--- config.mk ---
export PLATFORM = ihp-sg13g2
export DESIGN_NAME = vga_pixel_unpack_flat
export DESIGN_NICKNAME = d
export VERILOG_FILES = /design/src/rtl/vga_pixel_unpack_if.sv /design/src/rtl/vga_pixel_unpack.sv /design/src/flat_wrapper.sv
export SDC_FILE = /design/constraint.sdc
export NUM_CORES = 1
export LEC_CHECK = 0
export ABC_AREA = 1
export BUFFER_PORTS_ARGS = -buffer_cell sg13g2_buf_2
export CORE_MARGIN = 20
export CORE_UTILIZATION = 62
export CTS_BUF_LIST = sg13g2_buf_2
export CTS_CLUSTER_SIZE = 8
export DETAILED_ROUTE_END_ITERATION = 6
export PLACE_DENSITY = 0.95
export SYNTH_ARGS = -nofsm -noshare
export SYNTH_HDL_FRONTEND = slang
export SYNTH_SLANG_ARGS = --single-unit
--- constraint.sdc ---
create_clock -name vga_clk -period 3.16 [get_ports vga_clk]
set_clock_uncertainty 0.1 [all_clocks]
set_input_delay 0.632 -clock vga_clk [delete_from_list [all_inputs] [get_ports vga_clk]]
set_output_delay 0.632 -clock vga_clk [all_outputs]
set_load 0.005 [all_outputs]
--- src/rtl/vga_pixel_unpack_if.sv ---
`default_nettype none
// ============================================================================
//  Module      : vga_pixel_unpack_if
//  Description : Bundle of the FIFO read side, the pixel request/response
//                path and the underflow statistics of vga_pixel_unpack.
//                The slave modport is the unpacker; the master modport is
//                its environment (FIFO owner, timing generator, CSR read).
//  Revision    : 1.0 - initial release
// ============================================================================
interface vga_pixel_unpack_if #(
  parameter int CNT_W = 16
);

  // FIFO read side
  logic             data_fifo_empty;
  logic [127:0]     ddr_fifo_rd_data;
  logic             vga_rd_valid;

  // Timing generator side
  logic             pixel_req;
  logic             frame_start;
  logic [7:0]       pix_r;
  logic [7:0]       pix_g;
  logic [7:0]       pix_b;
  logic             pix_valid;

  // Per-frame statistics
  logic             underflow;
  logic [CNT_W-1:0] underflow_cnt;

  modport slave (
    input  data_fifo_empty,
    input  ddr_fifo_rd_data,
    output vga_rd_valid,
    input  pixel_req,
    input  frame_start,
    output pix_r,
    output pix_g,
    output pix_b,
    output pix_valid,
    output underflow,
    output underflow_cnt
  );

  modport master (
    output data_fifo_empty,
    output ddr_fifo_rd_data,
    input  vga_rd_valid,
    output pixel_req,
    output frame_start,
    input  pix_r,
    input  pix_g,
    input  pix_b,
    input  pix_valid,
    input  underflow,
    input  underflow_cnt
  );

endinterface
`default_nettype wire

--- src/rtl/vga_pixel_unpack.sv ---
`default_nettype none
// ============================================================================
//  Module      : vga_pixel_unpack
//  Description : Unpacks 128-bit DDR3 read words (4 x 32-bit RGB lanes,
//                lane 0 first) into one 24-bit pixel per requested cycle.
//                Keeps a 2-word buffer, issues FIFO reads only when a slot
//                is guaranteed, substitutes UNDERFLOW_RGB when starved and
//                counts starved pixels per frame.
//  Revision    : 1.0 - initial release
// ============================================================================
module vga_pixel_unpack #(
  parameter logic [23:0] UNDERFLOW_RGB = 24'hFF00FF,
  parameter int          CNT_W         = 16
) (
  input  logic              vga_clk,
  input  logic              vga_reset,
  vga_pixel_unpack_if.slave bus
);

  localparam logic [CNT_W-1:0] CNT_MAX = '1;
  localparam logic [CNT_W-1:0] CNT_ONE = {{(CNT_W-1){1'b0}}, 1'b1};

  // --------------------------------------------------------------------------
  // State
  // --------------------------------------------------------------------------
  // Buffered words keep only the 24 colour bits of each lane (96 bits).
  logic [95:0]      word_q [2];
  logic [95:0]      word_d [2];
  logic             head_q, head_d;
  logic             tail_q, tail_d;
  logic [1:0]       occ_q, occ_d;        // buffered words, 0..2
  logic [1:0]       lane_q, lane_d;      // next lane of the head word
  logic             inflight_q, inflight_d;

  logic [23:0]      pix_rgb_q, pix_rgb_d;
  logic             pix_valid_q, pix_valid_d;
  logic             underflow_q, underflow_d;
  logic [CNT_W-1:0] underflow_cnt_q, underflow_cnt_d;

  // --------------------------------------------------------------------------
  // Combinational helpers
  // --------------------------------------------------------------------------
  logic [2:0]       committed;           // buffered words plus word on the bus
  logic             rd_strobe;
  logic [95:0]      word_in;
  logic [95:0]      head_word;
  logic [23:0]      lane_rgb;
  logic             have_pixel;
  logic             pix_take;
  logic             pix_starve;
  logic             head_pop;

  // The top byte of every lane carries no colour information.
  logic             unused_lane_msbs;
  assign unused_lane_msbs = ^{bus.ddr_fifo_rd_data[127:120],
                              bus.ddr_fifo_rd_data[95:88],
                              bus.ddr_fifo_rd_data[63:56],
                              bus.ddr_fifo_rd_data[31:24]};

  // Read issue: a pop is only requested when a buffer slot is already
  // reserved for it, counting the word still travelling on the bus.
  always_comb begin
    committed = {1'b0, occ_q} + {2'b00, inflight_q};
    rd_strobe = !vga_reset && !bus.data_fifo_empty && (committed < 3'd2);
  end

  // Strip the unused lane bytes and select the current lane of the head word.
  always_comb begin
    word_in   = {bus.ddr_fifo_rd_data[119:96], bus.ddr_fifo_rd_data[87:64],
                 bus.ddr_fifo_rd_data[55:32],  bus.ddr_fifo_rd_data[23:0]};
    head_word = word_q[head_q];
    case (lane_q)
      2'd0:    lane_rgb = head_word[23:0];
      2'd1:    lane_rgb = head_word[47:24];
      2'd2:    lane_rgb = head_word[71:48];
      default: lane_rgb = head_word[95:72];
    endcase
  end

  // Capture the word returned for last cycle's strobe into the tail slot.
  always_comb begin
    word_d[0]  = word_q[0];
    word_d[1]  = word_q[1];
    tail_d     = tail_q;
    inflight_d = rd_strobe;
    if (inflight_q) begin
      word_d[tail_q] = word_in;
      tail_d         = ~tail_q;
    end
  end

  // Pixel output, lane advance and head pop. A word captured this cycle is
  // not visible yet, so an empty buffer always yields the underflow colour.
  always_comb begin
    have_pixel  = (occ_q != 2'd0);
    pix_take    = bus.pixel_req && have_pixel;
    pix_starve  = bus.pixel_req && !have_pixel;
    head_pop    = pix_take && (lane_q == 2'd3);

    lane_d      = lane_q;
    head_d      = head_q;
    pix_rgb_d   = 24'h000000;
    pix_valid_d = bus.pixel_req;

    if (pix_take) begin
      pix_rgb_d = lane_rgb;
      lane_d    = lane_q + 2'd1;           // 3 wraps to 0 with the pop
      if (head_pop) begin
        head_d = ~head_q;
      end
    end else if (pix_starve) begin
      pix_rgb_d = UNDERFLOW_RGB;
    end
  end

  // Occupancy: a capture and a pop in the same cycle cancel out.
  always_comb begin
    occ_d = occ_q;
    case ({inflight_q, head_pop})
      2'b10:   occ_d = occ_q + 2'd1;
      2'b01:   occ_d = occ_q - 2'd1;
      default: occ_d = occ_q;
    endcase
  end

  // Underflow statistics; an underflow coincident with frame_start belongs
  // to the new frame.
  always_comb begin
    underflow_d     = underflow_q;
    underflow_cnt_d = underflow_cnt_q;
    if (bus.frame_start) begin
      underflow_d     = pix_starve;
      underflow_cnt_d = pix_starve ? CNT_ONE : '0;
    end else if (pix_starve) begin
      underflow_d = 1'b1;
      if (underflow_cnt_q != CNT_MAX) begin
        underflow_cnt_d = underflow_cnt_q + CNT_ONE;
      end
    end
  end

  // State register with synchronous reset; a word arriving during reset
  // is dropped because inflight is cleared.
  always_ff @(posedge vga_clk) begin
    if (vga_reset) begin
      word_q[0]       <= '0;
      word_q[1]       <= '0;
      head_q          <= 1'b0;
      tail_q          <= 1'b0;
      occ_q           <= 2'd0;
      lane_q          <= 2'd0;
      inflight_q      <= 1'b0;
      pix_rgb_q       <= 24'h000000;
      pix_valid_q     <= 1'b0;
      underflow_q     <= 1'b0;
      underflow_cnt_q <= '0;
    end else begin
      word_q[0]       <= word_d[0];
      word_q[1]       <= word_d[1];
      head_q          <= head_d;
      tail_q          <= tail_d;
      occ_q           <= occ_d;
      lane_q          <= lane_d;
      inflight_q      <= inflight_d;
      pix_rgb_q       <= pix_rgb_d;
      pix_valid_q     <= pix_valid_d;
      underflow_q     <= underflow_d;
      underflow_cnt_q <= underflow_cnt_d;
    end
  end

  // --------------------------------------------------------------------------
  // Outputs
  // --------------------------------------------------------------------------
  assign bus.vga_rd_valid  = rd_strobe;
  assign bus.pix_r         = pix_rgb_q[23:16];
  assign bus.pix_g         = pix_rgb_q[15:8];
  assign bus.pix_b         = pix_rgb_q[7:0];
  assign bus.pix_valid     = pix_valid_q;
  assign bus.underflow     = underflow_q;
  assign bus.underflow_cnt = underflow_cnt_q;

endmodule
`default_nettype wire
--- src/flat_wrapper.sv ---
// flat-port wrapper written by rule: the top's interface ports become plain ports
module vga_pixel_unpack_flat 
#(
  parameter logic [23:0] UNDERFLOW_RGB = 24'hFF00FF,
  parameter int          CNT_W         = 16
)
  (vga_clk, vga_reset, bus_data_fifo_empty, bus_ddr_fifo_rd_data, bus_vga_rd_valid, bus_pixel_req, bus_frame_start, bus_pix_r, bus_pix_g, bus_pix_b, bus_pix_valid, bus_underflow, bus_underflow_cnt);
  vga_pixel_unpack_if #(.CNT_W(CNT_W)) bus_i ();
  input  logic vga_clk;
  input  logic vga_reset;
  input wire logic [$bits(bus_i.data_fifo_empty)-1:0] bus_data_fifo_empty;
  input wire logic [$bits(bus_i.ddr_fifo_rd_data)-1:0] bus_ddr_fifo_rd_data;
  output wire logic [$bits(bus_i.vga_rd_valid)-1:0] bus_vga_rd_valid;
  input wire logic [$bits(bus_i.pixel_req)-1:0] bus_pixel_req;
  input wire logic [$bits(bus_i.frame_start)-1:0] bus_frame_start;
  output wire logic [$bits(bus_i.pix_r)-1:0] bus_pix_r;
  output wire logic [$bits(bus_i.pix_g)-1:0] bus_pix_g;
  output wire logic [$bits(bus_i.pix_b)-1:0] bus_pix_b;
  output wire logic [$bits(bus_i.pix_valid)-1:0] bus_pix_valid;
  output wire logic [$bits(bus_i.underflow)-1:0] bus_underflow;
  output wire logic [$bits(bus_i.underflow_cnt)-1:0] bus_underflow_cnt;
  assign bus_i.data_fifo_empty = bus_data_fifo_empty;
  assign bus_i.ddr_fifo_rd_data = bus_ddr_fifo_rd_data;
  assign bus_vga_rd_valid = bus_i.vga_rd_valid;
  assign bus_i.pixel_req = bus_pixel_req;
  assign bus_i.frame_start = bus_frame_start;
  assign bus_pix_r = bus_i.pix_r;
  assign bus_pix_g = bus_i.pix_g;
  assign bus_pix_b = bus_i.pix_b;
  assign bus_pix_valid = bus_i.pix_valid;
  assign bus_underflow = bus_i.underflow;
  assign bus_underflow_cnt = bus_i.underflow_cnt;
  vga_pixel_unpack #(.UNDERFLOW_RGB(UNDERFLOW_RGB), .CNT_W(CNT_W)) u_core (.vga_clk(vga_clk), .vga_reset(vga_reset), .bus(bus_i));
endmodule
==> results.md, run 1 <==
Setup path:
- The largest delay contributor family on the critical path is simple AND/OR/NAND/NOR gates.
- In this design, the stage delay of the slowest critical-path cell is 0.27 ns.
- The startpoint kind of the worst setup timing path is a register.
- Walking the worst path, the cells encountered are nand2_2 > nor3_2 > nand4_1 > nor3_2 > nand4_1 > nor3_2 > nand3_1 > nand2_2 > nand2_2 > buf_1 > buf_1 > nor2_2 > a21oi_1.
- The endpoint identified for the worst register-to-register timing path is u_core.bus.underflow_cnt[3]$_SDFFE_PP0P_.
- The slowest stage of the critical path belongs to the cell sg13g2_nand4_1.
- The maximum fanout encountered on the critical timing path is 6.
- STA puts the critical path data required time at roughly 3.4 ns.
- The path type of the worst setup path is register to register.
- Data on the critical path arrives at its endpoint at approximately 2.5 ns.
- The source of the worst register-to-register timing path is u_core.bus.underflow_cnt[0]$_SDFFE_PP0P_.
- The setup check on the worst reg-to-reg path leaves a slack of just under 0.9 ns.
- The path depth of the worst reg2reg path is 13.
- The nature of the critical path endpoint is a register.
- The buffering stage count on the worst path with inverters included is 2.

STA:
- The number of endpoints with negative hold slack in the final report is 0.
- Setup slack closes at approximately 0.9 ns.
- For this run, the top clock speed supported by timing is around 440 MHz.
- The setup total negative slack is 0 ns.
- The post-route minimum period is roughly 2.3 ns.
- The final number of setup-violating endpoints is 0.
- Setup repair after global routing left no endpoint under its margin.
- The fraction of the cycle the final worst path needs is 0.723.
- At the pin with the least slew margin, the transition time is 0.433 ns.
- The max-fanout violation count is 0.
- The relative slew slack is 0.827.
- The number of pins with negative max-slew slack in the final report came to 0.

Yosys:
- The count of cell types in the netlist is 27.
- The share of the yosys chip area belonging to registers is 0.599.
- Among all flip-flop cells after synthesis, the most frequent one is sg13g2_dfrbpq_1.
- The post-synthesis sequential element count is approximately 240.
- Ranked by total cell area, the synthesized netlist is headed by sg13g2_dfrbpq_1 60%, sg13g2_a21oi_1 12%, sg13g2_o21ai_1 9.1%, sg13g2_inv_1 3.5%, sg13g2_buf_1 3.4%.
- The area of the mapped netlist is just under 20000 um^2.
- A synthesized cell averages about 17 um^2.
- The portion of synthesized cell area occupied by the leading cell type is 0.599.
- The largest total area in the synthesized netlist belongs to sg13g2_dfrbpq_1.
- The synthesized netlist cell count is roughly 1200.
- Counting instances in the post-synthesis netlist gives the leading cell types as 257 x sg13g2_a21oi_1, 242 x sg13g2_dfrbpq_1, 199 x sg13g2_o21ai_1.
- The library cell with the highest instance count after synthesis is sg13g2_a21oi_1.
- For this run, the number of Yosys warnings is 1.

Clock network:
- At the later pin of the worst-skew pair, clock insertion delay measures 0.46 ns.
- The clock net in this run drives a total of roughly 240 sinks.
- The number of hold buffers added after cts is 0.
- In this run, CTS created clock tree buffers numbering between 60 and 70.
- The number of buffers added for setup after CTS is 0.
- The depth of the CTS H-tree is 3.
- The CTS clock-pin slew for the worst setup and hold paths is approximately 0.060 ns.
- In this run the deepest clock path goes through 3 buffers.
- The clock tree from TritonCTS is built.
- The CTS root buffer is sg13g2_buf_2.
- Post-CTS repair changed the size of 0 cells.

Layout:
- Of the cells placed in the final design, the portion with a size suffix greater than 1 is 0.129.
- Once layout is complete, the utilization of the core stands at 0.771.
- The number of fill cells in the layout is approximately 1300.
- The relative area change from synthesis to final layout is 20.6%.
- The footprint of the flip-flops and latches is approximately 12000 um^2.
- The area used by multi-input combinational logic is 6510 um^2.
- The final layout contains 1807 nets.
- The number of inserted diodes is 0.

Hold path:
- The worst hold path begins at u_core.head_q$_SDFFE_PP0P_.
- Along the worst hold path, the cell count comes to 1.
- The min-delay analysis places its worst path in the category register to register.
- The worst hold path terminates at u_core.head_q$_SDFFE_PP0P_.

Route:
- The routed length on Metal2 is ~21000 um.
- The length of routed Metal3 wiring is roughly 19000 um.
- The number of vias per cell is between 5 and 6.
- The first TritonRoute pass finished after 5 iterations.
- The total routed wirelength is 42400 um.
- The post-detailed-route count of antenna-violating nets is 0.
- The DRC violation total after the first TritonRoute iteration is 736.
- The Metal4 wire length is roughly 2500 um.
- Dividing the detail-routed wire length by the instance count gives roughly 25 um.
- In the routed design, unresolved DRC markers number 0.
- Detailed routing inserted a total of between 10000 and 15000 vias.

Global routing:
- The global routing stage identified its most utilized layer as Metal2.
- The first global-routing pass estimated ~65000 um of wire.
- Across every metal layer, demand over resource in global routing totals 0.115.
- The via count of the first global-routing pass is 9850.
- In the global route stage, Metal3 resource usage came out at 0.177.
- The initial antenna violation count is 0.
- After global routing the overflow that remains totals 0.
- For this run, global-route usage on Metal2 was measured as 0.291.
- Entering global routing, the biggest net connects 9 pins.
- In the global route stage, Metal4 resource usage came out at 0.00672.

Status:
- The run finished with clean final reports.

Place:
- The port buffer count is approximately 140.
- The post-placement setup slack is roughly 0.86 ns.
- Detailed placement ended at an HPWL of roughly 33000 um.
- The global placer's final weighted congestion is 0.540.

Floorplan:
- The region available for standard cell placement spans 31000 um^2.
- The tap cell count is 0.
- For this design the top-level I/O count stands at 176.
- The initial utilization of the core area, before any placement, comes to 0.639.
- From left edge to right edge, the die measures between 200 and 250 um.
- The area of the die is between 40000 and 50000 um^2.
- In this run the vertical extent of the chip is 219 um.
- The number of rows in the core area is 46.

Power:
- The reported leakage power is around 580 nW.
- VDD sags by at most 4150 uV.
- The design draws 5.97 mW.
- In this run the power density over the cells is between 200 and 250 nW/um^2.

Job:
- Max-cap violations in this run came to 0.
==> metrics by stage <==
stage               hold WS [ns]  instances  cell area [um^2]
floorplan                  0.163       1424             21500
global placement           0.171       1609             23100
detailed placement         0.184       1609             23100
CTS                        0.202       1701             23900
global route               0.173       1701             23900
finish                     0.198       1701             23900
==> final cells by class <==
type                       count  share of cell area
timing repair buffer         281              0.0963
clock buffer                  65              0.0247
multi-input combinational    714               0.273
sequential                   242               0.497
inverter                     130              0.0297
tie                          242              0.0736
clock inverter                27             0.00623
==> worst max-delay path by stage <==
| stage | startpoint | to | slack (ns) | depth (start not counted) |
|---|---|---|---|---|
| floorplan | u_core.bus.underflow_cnt[0]$_SDFFE_PP0P_ | u_core.bus.underflow_cnt[10]$_SDFFE_PP0P_ | 1.45 | 12 |
| global placement | bus_pixel_req | u_core.pix_rgb_q[8]$_SDFF_PP0_ | 0.88 | 7 |
| detailed placement | bus_pixel_req | u_core.pix_rgb_q[9]$_SDFF_PP0_ | 0.86 | 7 |
| CTS | u_core.bus.underflow_cnt[0]$_SDFFE_PP0P_ | u_core.bus.underflow_cnt[3]$_SDFFE_PP0P_ | 0.91 | 13 |
| global route | u_core.bus.underflow_cnt[0]$_SDFFE_PP0P_ | u_core.bus.underflow_cnt[3]$_SDFFE_PP0P_ | 0.67 | 13 |
| finish | u_core.bus.underflow_cnt[0]$_SDFFE_PP0P_ | u_core.bus.underflow_cnt[3]$_SDFFE_PP0P_ | 0.87 | 13 |
==> sequential cells by signal, indices dropped and copies added, names as in the netlist, named ones only <==
signal                    cells
u_core.word_q               192
u_core.pix_rgb_q             24
u_core.bus.underflow_cnt     16
u_core.lane_q                 2
u_core.occ_q                  2
u_core.bus.pix_valid          1
u_core.bus.underflow          1
u_core.head_q                 1
u_core.inflight_q             1
u_core.tail_q                 1
==> cell families after synthesis <==
family / share of synthesized area
AOI/OAI and AO/OA: 0.244
DFF: 0.599
buffers and inverters: 0.0719
and+or+nand+nor: 0.0834
xor gates and xnor gates: 0.000733
muxes: 0.000916
other: 0.000367
==> layout by cell type, fill, tap and decap left out, types with 3 or more instances in the layout <==
| cell | Yosys | layout |
|---|---|---|
| sg13g2_a21oi_1 | 257 | 257 |
| sg13g2_nand2_1 | 77 | 77 |
| sg13g2_nor2b_1 | 7 | 7 |
| sg13g2_a221oi_1 | 17 | 17 |
| sg13g2_tiehi | 1 | 242 |
| sg13g2_a22oi_1 | 41 | 41 |
| sg13g2_inv_1 | 129 | 155 |
| sg13g2_o21ai_1 | 199 | 199 |
| sg13g2_dfrbpq_1 | 242 | 242 |
| sg13g2_buf_1 | 94 | 138 |
| sg13g2_nand2_2 | 3 | 3 |
| sg13g2_nor2_1 | 31 | 31 |
| sg13g2_nand4_1 | 4 | 4 |
| sg13g2_nor3_2 | 3 | 3 |
| sg13g2_buf_2 | 1 | 208 |
| sg13g2_nand3_1 | 59 | 59 |
| sg13g2_nor3_1 | 4 | 4 |
==> routing by layer <==
layer / vias up / part of all wire
Metal2: 4579 / 0.50
Metal5: - / 0.0011
Metal4: 8 / 0.059
Metal1: 5028 / -
Metal3: 403 / 0.44
==> power by group <==
part | total, mW | switching (mW) | internal [mW]
clock | 1.16 | 0.733 | 0.428
sequential | 4.39 | 0.0652 | 4.33
combinational | 0.416 | 0.270 | 0.145
Power figures use the tool's default switching activity.
==> run 2, diff against run 1 <==
Settings changed: CORE_UTILIZATION 62 to 58, PLACE_DENSITY 0.95 to 0.92.
Clock period 3.16 ns to 2.15 ns, I/O delays scaled along.
==> run 2 against run 1 <==
Against the previous run: routed wire length is 1.2% higher; fmax increased by 13%; cell count grew 1.6%; register-to-register slack lost 0.74 ns; via count shrank 0.63%.
==> results.md, run 2 (synthesis gave the netlist of run 1 again) <==
Route:
- The Metal4 wire length is 2260 um (-10%).
- The DRC violation total after the first TritonRoute iteration is 628 (-15%).
- The length of routed Metal3 wiring is 18800 um (+0.91%).
- The number of vias per cell was 5.76 (-2.2%).
- The iteration count of the initial detailed-routing pass was 5 (unchanged).
- The post-detailed-route count of antenna-violating nets is 0 (unchanged).
- The total routed wirelength is 43000 um (+1.2%).
- The vias after detailed routing came to 9955 (-0.63%).
- The routed length on Metal2 came to 21900 um (+2.9%).
- The number of remaining DRC errors came to 0 (unchanged).
- The final routed wire length divided by cell count came to 24.9 um (-0.37%).

Power:
- The worst-case vdd ir drop is 4740 uV (+14%).
- The total power density per cell area came to 364 nW/um^2 (+46%).
- The total power of the final layout is 8.79 mW (+47%).
- The reported leakage power was 695 nW (+20%).

Global routing:
- The initial antenna violation count was 0 (unchanged).
- The global router's overall resource usage is 0.110 (-0.00546).
- The wire length of the first global-routing pass is 66000 um (+1.0%).
- The maximum number of pins on one net before global-route repair is 9 (unchanged).
- The via count of the first global-routing pass is 9865 (+0.15%).
- The remaining global-route overflow came to 0 (unchanged).

Layout:
- The number of inserted diodes is 0 (unchanged).
- The flip-flop count of the largest register, all copies and words added came to 192 (unchanged).
- In the layout the commonest cells are 257 x sg13g2_a21oi_1, 242 x sg13g2_dfrbpq_1, 242 x sg13g2_tiehi.
- The number of fill cells in the layout came to 1555 (+23%).
- Relative to the synthesized area, the layout overhead comes to 22.1%.
- The most common cell after layout, fill and taps aside is sg13g2_a21oi_1.
- The share of layout cells above drive strength 1 came to 0.135 (+0.00667).
- The footprint of the flip-flops and latches is 11900 um^2 (unchanged).
- The area used by multi-input combinational logic came to 6510 um^2 (unchanged).
- The final layout net count was 1835 (+1.5%).
- The most flop-heavy register is u_core.word_q.
- The share of the core filled with cells is 0.723 (-0.0482).

STA:
- The post-route minimum period is 2.01 ns (-0.271 ns).
- The worst hold-check slack was 0.0466 ns (-0.151 ns).
- The final number of setup-violating endpoints was 0 (unchanged).
- The fmax is 496 MHz (+13%).
- The fraction of the cycle the final worst path needs is 0.937 (+0.214).
- The number of pins with negative max-slew slack in the final report was 0 (unchanged).
- The slew at the pin closest to its max-slew limit came to 0.380 ns (-0.0527 ns).
- The max-fanout violation count was 0 (unchanged).
- The relative slew slack is 0.848 (+0.0210).
- The number of endpoints with negative hold slack in the final report is 0 (unchanged).
- The setup total negative slack is 0 ns (unchanged).

Floorplan:
- The total I/O pin count was 176 (unchanged).
- The number of rows in the core area is 48 (+4.3%).
- The x dimension of the die is 225 um (+2.8%).
- The area of the die is 50500 um^2 (+5.6%).
- The standard cell core area was 33400 um^2 (+8.0%).
- The chip height is 225 um (+2.8%).
- The starting density of the core came to 0.592 (-0.0474).
- The tap cell count was 0 (unchanged).

Clock network:
- The CTS buffer count is 62 (-1.6%).
- The CTS clock-pin slew for the worst setup and hold paths is 0.06 ns (about the same).
- The clock latency reported for the late side of the worst-skew pair came to 0.46 ns (about the same).
- The clock tree from TritonCTS is built.
- The depth of the CTS H-tree is 3 (unchanged).
- The CTS root buffer is sg13g2_buf_2.
- The number of sinks handled by clock tree synthesis is 242 (unchanged).
- The quantity of gates resized following cts is 0 (unchanged).
- The largest buffer count on any clock path is 3 (unchanged).

Setup path:
- The maximum fanout encountered on the critical timing path is 6 (unchanged).
- STA classifies the critical path endpoint as a register.
- The startpoint kind of the worst setup timing path is a register.
- The critical path in this run is classified as register to register.
- The data required time of the worst path is 2.36 ns (-1.00 ns).
- The endpoint arrival time on the critical path is 2.22 ns (-0.27 ns).

Job:
- The max-capacitance violation count is 0 (unchanged).

Place:
- The port buffer count is 143 (unchanged).
- The half-perimeter wire length after placement is 33700 um (+2.1%).
- The global placer's final weighted congestion is 0.528 (-2.2%).

Hold path:
- The kind of path behind the tightest hold check is input pin to register.

Status:
- The flow ran to the end, and the final reports show no timing, DRC or antenna violations.
## run 2: cell count changes in the layout (fill, tap and decap cells not counted), sizes merged
| cell | delta |
|---|---|
| dlygate4sd3 | +2 |
| inv | -2 |
| buf | +27 |
## run 2: repair_timing
| action | in CTS | in global routing |
|---|---|---|
| hold buffers | 0 | 2 |
| setup buffers | 0 | 2 |
| hold endpoints to repair | 0 | 3 |
| endpoints found under the setup margin | 0 | 5 |
## run 2: area by class of cell
| type | instances | area share |
|---|---|---|
| Tie cell | 242 | 0.0727 |
| Clock inverter | 25 | 0.00593 |
| Clock buffer | 65 | 0.0244 |
| Sequential cell | 242 | 0.490 |
| Inverter | 130 | 0.0293 |
| Multi-Input combinational cell | 714 | 0.269 |
| Timing Repair Buffer | 310 | 0.108 |
## run 2: worst paths after layout
path | startpoint | endpoint | slack (ns) | cells after the start
setup / recovery | u_core.bus.underflow_cnt[0]$_SDFFE_PP0P_ | u_core.bus.underflow_cnt[8]$_SDFFE_PP0P_ | 0.14 | 11
hold / removal | bus_ddr_fifo_rd_data[85] | u_core.word_q[1][69]$_SDFFE_PP0P_ | 0.05 | 3
setup reg to reg | u_core.bus.underflow_cnt[0]$_SDFFE_PP0P_ | u_core.bus.underflow_cnt[8]$_SDFFE_PP0P_ | 0.14 | 11
hold reg to reg | u_core.head_q$_SDFFE_PP0P_ | register | 0.21 | 1
## run 2: through the flow
step           worst slack [ns]  area [um^2]  instances
2_1_floorplan             0.444        21500       1424
3_3_place_gp              0.293        23400       1631
3_5_place_dp              0.207        23400       1634
4_1_cts                   0.170        24100       1724
5_1_grt                 -0.0299        24200       1728
6_report                  0.135        24200       1728
## run 2: critical path: stages, from the launching register on
cell and delay, ns:
sg13g2_dfrbpq_1 0.24, sg13g2_nand2_2 0.10, sg13g2_nor3_2 0.10, sg13g2_nand4_1 0.22, sg13g2_nor3_2 0.15, sg13g2_nand4_1 0.18, sg13g2_nor3_2 0.16, sg13g2_nand3_1 0.14
sg13g2_nand2_2 0.09, sg13g2_nand2_1 0.15, sg13g2_buf_2 0.16, sg13g2_a21oi_1 0.10
## run 2: per-layer routing
layer / track usage / vias to the layer above / share of wire
Metal5: 0 / - / 0.00081
Metal1: - / 5087 / -
Metal2: 0.276 / 4476 / 0.51
Metal3: 0.171 / 383 / 0.44
Metal4: 0.00388 / 9 / 0.053
## run 2: where the power goes
group / switching, mW / internal [mW]
Sequential: 0.0944 / 6.36
Clock: 1.09 / 0.629
Combinational: 0.397 / 0.229
==> run 3, diff against run 2 <==
Settings changed: PLACE_DENSITY 0.92 to unset, PLACE_DENSITY_LB_ADDON set to 0.25.
==> run 3 against run 2 <==
Against the previous run: power barely moved; global-route usage fell by 0.47 points; worst hold slack improved by 0.018 ns; critical endpoint is now u_core.bus.underflow_cnt[6]$_SDFFE_PP0P_; sequential share of layout area fell by 0.25 points; highest routed layer is now Metal4; register-to-register slack improved by 0.04 ns.
==> results.md, run 3 (synthesis gave the netlist of run 1 again) <==
Clock network:
- The CTS clock-pin slew for the worst setup and hold paths is 0.06 ns (about the same).
- The clock latency reported for the late side of the worst-skew pair is 0.46 ns (about the same).
- The quantity of gates resized following cts is 0 (unchanged).
- The largest buffer count on any clock path was 3 (unchanged).
- The number of sinks handled by clock tree synthesis came to 242 (unchanged).
- The CTS buffer count is 65 (+4.8%).
- The clock tree from TritonCTS is built.
- The depth of the CTS H-tree is 3 (unchanged).
- The CTS root buffer is sg13g2_buf_2.

Power:
- The total power density per cell area is 362 nW/um^2 (-0.45%).
- The reported leakage power was 676 nW (-2.7%).
- The worst-case vdd ir drop is 5790 uV (+22%).

Layout:
- The area used by multi-input combinational logic is 6510 um^2 (unchanged).
- The top cell types in the final layout, fill and taps aside, are 257 x sg13g2_a21oi_1, 242 x sg13g2_dfrbpq_1, 242 x sg13g2_tiehi.
- The share of the core filled with cells is 0.726 (+0.00364).
- The most common cell after layout, fill and taps aside is sg13g2_a21oi_1.
- The final layout net count was 1840 (+0.27%).
- The most flop-heavy register is u_core.word_q.
- The number of inserted diodes is 0 (unchanged).
- The flip-flop count of the largest register, all copies and words added is 192 (unchanged).
- The relative area change from synthesis to final layout is 22.7%.
- The number of fill cells in the layout is 1604 (+3.2%).
- The footprint of the flip-flops and latches is 11900 um^2 (unchanged).
- The share of layout cells above drive strength 1 is 0.140 (+0.00440).

STA:
- The number of endpoints with negative hold slack in the final report is 0 (unchanged).
- The final worst setup slack is 0.180 ns (+0.0450 ns).
- The relative slew slack is 0.813 (-0.0350).
- The max-fanout violation count is 0 (unchanged).
- Setup repair after global routing left no endpoint under its margin.
- The number of pins with negative max-slew slack in the final report is 0 (unchanged).
- The final number of setup-violating endpoints came to 0 (unchanged).
- The slew at the pin closest to its max-slew limit is 0.468 ns (+0.0878 ns).
- The post-route minimum period came to 1.97 ns (-0.0450 ns).
- The fraction of the cycle the final worst path needs is 0.916 (-0.0209).
- The setup total negative slack was 0 ns (unchanged).
- The fmax is 508 MHz (+2.3%).

Hold path:
- The worst-case hold path end point is u_core.word_q[1][43]$_SDFFE_PP0P_.
- The cell depth of the worst hold path came to 3 (unchanged).
- The startpoint of the most critical hold path is bus_ddr_fifo_rd_data[51].
- The kind of path behind the tightest hold check is input pin to register.

Global routing:
- The remaining global-route overflow is 0 (unchanged).
- The via count of the first global-routing pass is 9958 (+0.94%).
- The wire length of the first global-routing pass was 63800 um (-3.2%).
- The initial antenna violation count was 0 (unchanged).
- The global router's overall resource usage came to 0.105 (-0.00466).
- The maximum number of pins on one net before global-route repair is 9 (unchanged).

Setup path:
- The critical path goes through nand2_2 > nor3_2 > nand4_1 > buf_2 > nor3_2 > nand4_1 > nor3_2 > nand3_1 > nand2_2 > nand2_1 > buf_1 > a21oi_1.
- The worst setup path is captured at a register.
- The endpoint arrival time on the critical path was 2.19 ns (-0.03 ns).
- The worst reg-to-reg setup slack was 0.18 ns (+0.04 ns).
- The worst setup path is of the register to register kind.
- The startpoint identified for the worst register-to-register timing path is u_core.bus.underflow_cnt[0]$_SDFFE_PP0P_.
- The path depth of the worst reg2reg path is 12 (+1).
- The end of the worst register-to-register path is u_core.bus.underflow_cnt[6]$_SDFFE_PP0P_.
- The data required time of the worst path was 2.37 ns (about the same).
- STA classifies the critical path startpoint as a register.
- The maximum fanout encountered on the critical timing path is 8 (+2).
- In this design, the critical path's most frequently occurring cell is sg13g2_nor3_2.
- The largest delay contributor family on the critical path is simple AND/OR/NAND/NOR gates.
- The maximum cell stage delay along the critical path was 0.23 ns (about the same).
- The buffering stage count on the worst path with inverters included came to 2 (+1).
- The highest-delay cell along the critical path is sg13g2_dfrbpq_1.

Floorplan:
- The standard cell core area was 33400 um^2 (unchanged).
- The area of the die was 50500 um^2 (unchanged).
- The total I/O pin count is 176 (unchanged).
- The number of rows in the core area is 48 (unchanged).
- The starting density of the core came to 0.592 (unchanged).
- The tap cell count was 0 (unchanged).
- The chip height was 225 um (unchanged).
- The x dimension of the die is 225 um (unchanged).

Place:
- The port buffer count is 143 (unchanged).
- The half-perimeter wire length after placement came to 31900 um (-5.5%).
- The post-placement setup slack came to 0.130 ns (-0.0767 ns).
- The global placer's final weighted congestion is 0.528 (about the same).

Route:
- The number of vias per cell came to 5.58 (-3.2%).
- The vias after detailed routing is 9691 (-2.7%).
- The final routed wire length divided by cell count came to 23.4 um (-5.7%).
- The total routed wirelength is 40700 um (-5.2%).
- The iteration count of the initial detailed-routing pass is 5 (unchanged).
- The post-detailed-route count of antenna-violating nets is 0 (unchanged).
- The DRC violation total after the first TritonRoute iteration is 456 (-27%).
- The number of remaining DRC errors is 0 (unchanged).

Job:
- The max-capacitance violation count is 0 (unchanged).

Status:
- The flow ran to the end, and the final reports show no timing, DRC or antenna violations.
## run 3: worst max path at each step
stage                                        startpoint                                         to  cells after the start  slack [ns]
2_1_floorplan  u_core.bus.underflow_cnt[0]$_SDFFE_PP0P_  u_core.bus.underflow_cnt[10]$_SDFFE_PP0P_                     12        0.44
3_3_place_gp   u_core.bus.underflow_cnt[0]$_SDFFE_PP0P_   u_core.bus.underflow_cnt[7]$_SDFFE_PP0P_                     12        0.28
3_5_place_dp   u_core.bus.underflow_cnt[0]$_SDFFE_PP0P_   u_core.bus.underflow_cnt[6]$_SDFFE_PP0P_                     11        0.13
4_1_cts        u_core.bus.underflow_cnt[0]$_SDFFE_PP0P_   u_core.bus.underflow_cnt[6]$_SDFFE_PP0P_                     11        0.11
5_1_grt        u_core.bus.underflow_cnt[0]$_SDFFE_PP0P_   u_core.bus.underflow_cnt[7]$_SDFFE_PP0P_                     12        0.02
6_report       u_core.bus.underflow_cnt[0]$_SDFFE_PP0P_   u_core.bus.underflow_cnt[6]$_SDFFE_PP0P_                     12        0.18
## run 3: per-layer routing
| metal | wire length, um | share of wire | vias to the layer above | global-route usage |
|---|---|---|---|---|
| Metal1 | - | - | 5098 | - |
| Metal2 | 20700 | 0.51 | 4364 | 0.253 |
| Metal5 | 0 | 0 | - | 0 |
| Metal3 | 18900 | 0.46 | 229 | 0.175 |
| Metal4 | 1110 | 0.027 | 0 | 0 |
## run 3: through the flow
stage	cell area, um^2	total power [mW]	hold WS [ns]	instances
after floorplan	21500	6.88	0.163	1424
after global placement	23400	7.13	0.172	1632
after detailed placement	23400	7.15	0.180	1633
after CTS	24200	8.78	0.0369	1732
after global routing	24300	9.07	0.00478	1738
final	24300	8.80	0.0645	1738
## run 3: power by group
part	switching (mW)	internal (mW)	total, mW
sequential	0.0913	6.36	6.45
clock	1.08	0.643	1.73
combinational	0.388	0.232	0.620
total	1.56	7.23	8.80
## run 3: worst min-delay path, delay by kind of cell
| family | cells | cell delay, ns |
|---|---|---|
| buf+inv | 2 | 0.10 |
| compound gates | 1 | 0.05 |
## run 3: repair_timing
action                                  4_1_cts  5_1_grt
endpoints found under the hold margin         1        3
setup buffers                                 0        4
hold buffers                                  1        2
endpoints found under the setup margin        0        9
## run 3: cell type report
class / count / area share
inverter: 130 / 0.0292
multi-input combinational: 714 / 0.268
clock inverter: 33 / 0.00784
timing repair buffer: 312 / 0.110
clock buffer: 65 / 0.0243
sequential: 242 / 0.488
tie: 242 / 0.0723
